## src/rtl/rf_wb_pkg.sv

```systemverilog
// Shared widths and the queued write-request record for the register-file write buffer.
package rf_wb_pkg;

    localparam int AWIDTH = 3;
    localparam int DWIDTH = 8;

    typedef struct packed {
        logic [AWIDTH-1:0] addr;
        logic [DWIDTH-1:0] data;
    } wr_req_t;

endpackage

```

## src/rtl/rf_wb_lookup.sv

```systemverilog
// Youngest-match bypass search over the pending window [head, head+count) of the write queue.
module rf_wb_lookup
    import rf_wb_pkg::*;
#(
    parameter int DEPTH = 4,
    localparam int PW = $clog2(DEPTH),
    localparam int CW = PW + 1
) (
    input  wr_req_t [DEPTH-1:0] entries,
    input  logic [PW-1:0]       head,
    input  logic [CW-1:0]       count,
    input  logic [AWIDTH-1:0]   lookup_addr,
    output logic                hit,
    output logic [DWIDTH-1:0]   data
);

    logic [PW-1:0] idx;

    // Walk oldest to youngest so a later match overrides an earlier one.
    always_comb begin
        hit  = 1'b0;
        data = '0;
        idx  = '0;
        for (int i = 0; i < DEPTH; i++) begin
            idx = head + PW'(i);
            if ((CW'(i) < count) && (entries[idx].addr == lookup_addr)) begin
                hit  = 1'b1;
                data = entries[idx].data;
            end
        end
    end

endmodule

```

## src/rtl/rf_write_buffer.sv

```systemverilog
// In-order write-request FIFO feeding the register-file write port, with bypass lookup.
module rf_write_buffer
    import rf_wb_pkg::*;
#(
    parameter int DEPTH = 4,
    localparam int PW = $clog2(DEPTH),
    localparam int CW = PW + 1
) (
    input  logic              clk,
    input  logic              reset,
    input  logic              enq_val,
    output logic              enq_rdy,
    input  logic [AWIDTH-1:0] enq_addr,
    input  logic [DWIDTH-1:0] enq_data,
    input  logic              drain_stall,
    output logic              rf_write_en,
    output logic [AWIDTH-1:0] rf_write_addr,
    output logic [DWIDTH-1:0] rf_write_data,
    input  logic [AWIDTH-1:0] lookup_addr,
    output logic              lookup_hit,
    output logic [DWIDTH-1:0] lookup_data,
    output logic [CW-1:0]     count
);

    logic [PW-1:0]        head_q, head_d;
    logic [PW-1:0]        tail_q, tail_d;
    logic [CW-1:0]        count_q, count_d;
    wr_req_t [DEPTH-1:0]  entries_q, entries_d;
    logic                 enq_fire;
    logic                 drain_fire;

    // Ready and drain depend only on registered state, so no enq-to-RF path exists.
    assign enq_rdy     = (count_q != CW'(DEPTH));
    assign rf_write_en = (count_q != '0) && !drain_stall;
    assign enq_fire    = enq_val && enq_rdy;
    assign drain_fire  = rf_write_en;
    assign count       = count_q;

    assign rf_write_addr = rf_write_en ? entries_q[head_q].addr : '0;
    assign rf_write_data = rf_write_en ? entries_q[head_q].data : '0;

    always_comb begin
        head_d    = head_q;
        tail_d    = tail_q;
        count_d   = count_q;
        entries_d = entries_q;
        if (enq_fire) begin
            entries_d[tail_q] = '{addr: enq_addr, data: enq_data};
            tail_d            = tail_q + PW'(1);
        end
        if (drain_fire) begin
            head_d = head_q + PW'(1);
        end
        case ({enq_fire, drain_fire})
            2'b10:   count_d = count_q + CW'(1);
            2'b01:   count_d = count_q - CW'(1);
            default: count_d = count_q;
        endcase
    end

    always_ff @(posedge clk or posedge reset) begin
        if (reset) begin
            head_q  <= '0;
            tail_q  <= '0;
            count_q <= '0;
        end else begin
            head_q  <= head_d;
            tail_q  <= tail_d;
            count_q <= count_d;
        end
    end

    // Storage is only meaningful inside the count window, so it needs no reset.
    always_ff @(posedge clk) begin
        entries_q <= entries_d;
    end

    rf_wb_lookup #(.DEPTH(DEPTH)) u_lookup (
        .entries     (entries_q),
        .head        (head_q),
        .count       (count_q),
        .lookup_addr (lookup_addr),
        .hit         (lookup_hit),
        .data        (lookup_data)
    );

endmodule

```

## config.mk

```make
export PLATFORM = asap7
export DESIGN_NAME = rf_write_buffer
export DESIGN_NICKNAME = d
export VERILOG_FILES = /design/src/rtl/rf_wb_pkg.sv /design/src/rtl/rf_wb_lookup.sv /design/src/rtl/rf_write_buffer.sv
export SDC_FILE = /design/constraint.sdc
export NUM_CORES = 1
export LEC_CHECK = 0
export ABC_AREA = 1
export BUFFER_PORTS_ARGS = -buffer_cell BUFx4_ASAP7_75t_R
export CAP_MARGIN = 20
export CELL_PAD_IN_SITES_DETAIL_PLACEMENT = 1
export CELL_PAD_IN_SITES_GLOBAL_PLACEMENT = 2
export CORE_ASPECT_RATIO = 0.8
export CORE_UTILIZATION = 35
export CORNER = WC
export CTS_CLUSTER_DIAMETER = 40
export DETAILED_ROUTE_END_ITERATION = 16
export GPL_TIMING_DRIVEN = 0
export PLACE_DENSITY = 0.75
export SLEW_MARGIN = 0
export SYNTH_ARGS = -nofsm -noshare
export SYNTH_HDL_FRONTEND = slang
export SYNTH_SLANG_ARGS = --single-unit
```

## constraint.sdc

```tcl
# times in ps, capacitances in fF
create_clock -name clk -period 575 [get_ports clk]
set_input_delay 86.25 -clock clk [delete_from_list [all_inputs] [get_ports clk]]
set_output_delay 86.25 -clock clk [all_outputs]
set_load 10 [all_outputs]
```

==> reports/metrics.csv <==
stage,metric,value,unit
logic_synthesis,synth.avg_cell_area,0.111,um2
clock_network,numCtsBuffers,5,
clock_network,cts_tree,built,
route,wl_m2,793,um
logic_synthesis,ys_async_sr_fraction,0.137,
sta,setup_viol,17,
cells_and_area,seq_area,15.5,um2
global_route,grt_pass1_wl,2450,um
floorplanning,rows,44,
global_route,grt_start_max_net_pins,16,
place,gp_congestion,0.583,
logic_synthesis,synthCells,571,
floorplanning,dieHeight,14.1,um
global_route,gr-usage-all-layers,0.0810,
route,drt-initial-drc-count,50,
sta,fin_skew,5.56,ps
setup_path,r2r_setup_slack,72,ps
sta,slew_headroom,0.652,
logic_synthesis,ys_seq_elements,51,
cells_and_area,n_fill_cell,1179,
floorplanning,die_w,17.1,um
setup_path,end_kind,output port,
logic_synthesis,synth_ff_type,DFFHQNx1,
sta,hold_violations,0,
cells_and_area,multiInputGateArea,43.6,um2
route,wl_m3,655,um
setup_path,arrival,609,ps
setup_path,required,489,ps
floorplanning,design.die.area,240,um2
floorplanning,core,178,um2
place,dp_slack,-106,ps
place,io_buffer_count,41,
logic_synthesis,synth_top_area_cell,DFFHQNx1,
setup_path,critPathKind,reg2out,
sta,drv_slew,0,
route,routedWlPerCell,2.09,um
status,outcome,"complete, but fails checks",
logic_synthesis,netlist_area,63.6,um2
floorplanning,start_util,0.357,
setup_path,worst-path-max-fanout,6,
clock_network,clock_tree.buffer_depth,2,
route,final_antenna_net_count,0,
floorplanning,io_pins,43,
logic_synthesis,synth_top_area_frac,0.202,
setup_path,cp-start-kind,flip-flop,
logic_synthesis,yosys-top-cells-area,"DFFHQNx1 20%, NOR2x1 18%, AO21x1 15%",
hold_path,holdCritPathClass,in2async,
sta,min_period,695,ps
clock_network,cts.sinks,51,
cells_and_area,area_delta_synth_final,21.7,%
sta,worst_slack,-120,ps
cells_and_area,nNetsFinal,669,
logic_synthesis,synthDistinctLibCells,30,
route,drc,0,
route,wl_m4,66,um
global_route,grt_overflow,0,
logic_synthesis,yosysWarnings,1,
clock_network,clock_latency,84,ps
sta,fmax,1440,MHz
sta,rsz0062_at_grt,yes,
cells_and_area,drive_above_1_share,0.273,
sta,fin_crit_sh,1.21,
global_route,grt_pass1_vias,4647,
clock_network,cts-root-buf,BUFx4,
cells_and_area,n_antenna_cell,0,
clock_network,cts_htree_levels,2,
route,routed_wl,1550,um
sta,tightestPinTransition,112,ps
place,hpwlAfterDp,1280,um
route,first_pass_iters,3,
job,cap_viol_max_count,0,
status,violations,setup timing,
logic_synthesis,ys_seq_area_frac,0.244,
clock_network,clk_pin_slew,43,ps
route,vias,4744,
route,vias_per_cell,6.41,
final cells by class:
cell class / instances / share of cell area
multi-input cells: 438 / 0.564
repair buffers: 67 / 0.103
flip-flops and latches: 51 / 0.200
tie cells: 7 / 0.00396
clock buffers: 7 / 0.0119
well taps: 88 / 0.0332
inverters: 49 / 0.0292
clock inverters: 1 / 0.000942
plain buffers: 32 / 0.0537
sequential cells by signal (all words and copies together) (netlist names):
signal and cells:
entries_q 44, tail_q 2, count 3, head_q 2
cells by family after synthesis:
| family | after synthesis | synth area share |
|---|---|---|
| DFF | 51 | 0.244 |
| AOI/OAI and AO/OA | 179 | 0.278 |
| and+or+nand+nor | 252 | 0.376 |
| other | 1 | 0.000688 |
| xor gates and xnor gates | 7 | 0.0179 |
| buffers and inverters | 81 | 0.0846 |
repair_timing:
item                                    CTS  global route
resized for setup                        74             7
pin swaps                                16            15
gates cloned                              2             0
endpoints found under the setup margin   20            18
hold buffers                              0             0
setup buffers                            22             2
critical path: stages (launching register included):
cell and delay, ps:
DFFASRHQNx1 106, BUFx12 50, XOR2x2 66, BUFx3 37, NAND2x2 16, NAND2x1 21, AOI21x1 18, NAND2x1 30
NOR2x2 34, BUFx6f 40, AOI21x1 22, NAND2x1 17, AOI21x1 24, BUFx6f 40
per-layer routing:
layer / track usage / share of wire / vias to the layer above
M5: 0.0160 / 0.020 / 0
M7: 0 / 0 / -
M6: 0 / 0 / 0
M1: - / - / 1988
M3: 0.143 / 0.42 / 152
M2: 0.227 / 0.51 / 2578
M4: 0.00928 / 0.043 / 26
stage by stage:
| step | utilization | hold slack (ps) | area, um2 | TNS, ps | std cells |
|---|---|---|---|---|---|
| detailed placement | 0.397 | 104 | 70.8 | -894 | 706 |
| global route | 0.434 | 27.2 | 77.4 | -1479 | 740 |
| floorplan | - | 80.8 | 64.0 | -355 | 577 |
| finish | 0.434 | 27.6 | 77.4 | -1138 | 740 |
| CTS | 0.431 | 24.8 | 76.9 | -1169 | 738 |
| global placement | 0.397 | 101 | 70.8 | -836 | 706 |
path summary, 6_finish.rpt:
kind                               startpoint             end  cells after the start
worst max register to register       count[2]   entries_q[17]                     10
max in group asynchronous               reset       head_q[0]                      2
worst min register to register  entries_q[18]   entries_q[18]                      2
worst max-delay path                head_q[1]  lookup_data[6]                     13
min in group clk                  enq_data[7]    entries_q[7]                      2
worst min-delay path                    reset       tail_q[1]                      2
cells in the mapped netlist, types with 7 or more instances:
master	instances
AO21x1	109
AND2x2	44
NOR3x1	11
NAND2x1	50
DFFHQNx1	44
BUFx2	20
NAND3x1	9
INVx1	46
OAI21x1	27
AOI21x1	37
DFFASRHQNx1	7
NOR2x1	128
placed cells by master (no fill, tap or decap):
master and count:
AO21x1 109, INVx1 46, NOR2x1 125, BUFx12f 8, OR3x1 2, INVx4 1, NAND2x2 4, TIEHIx1 7
DFFASRHQNx1 7, NOR2x2 5, NAND3x2 1, AOI21x1 37, OAI21x1 27, AND2x2 37, DFFHQNx1 44, INVx3 1
BUFx4 29, BUFx12 1, XNOR2x2 1, BUFx6f 32, BUFx2 22, NAND3x1 9, BUFx3 11, AND3x1 4
OA22x2 1, NAND2x1 46, AND2x4 8, INVx5 1, XOR2x2 5, XNOR2x1 1, NOR3x1 10, BUFx4f 1
INVx2 1, OA21x2 5, BUFx10 2, NOR3x2 1
Power is not shown: default switching activity piles up to over one toggle a cycle in this logic, so the estimate is an artifact.
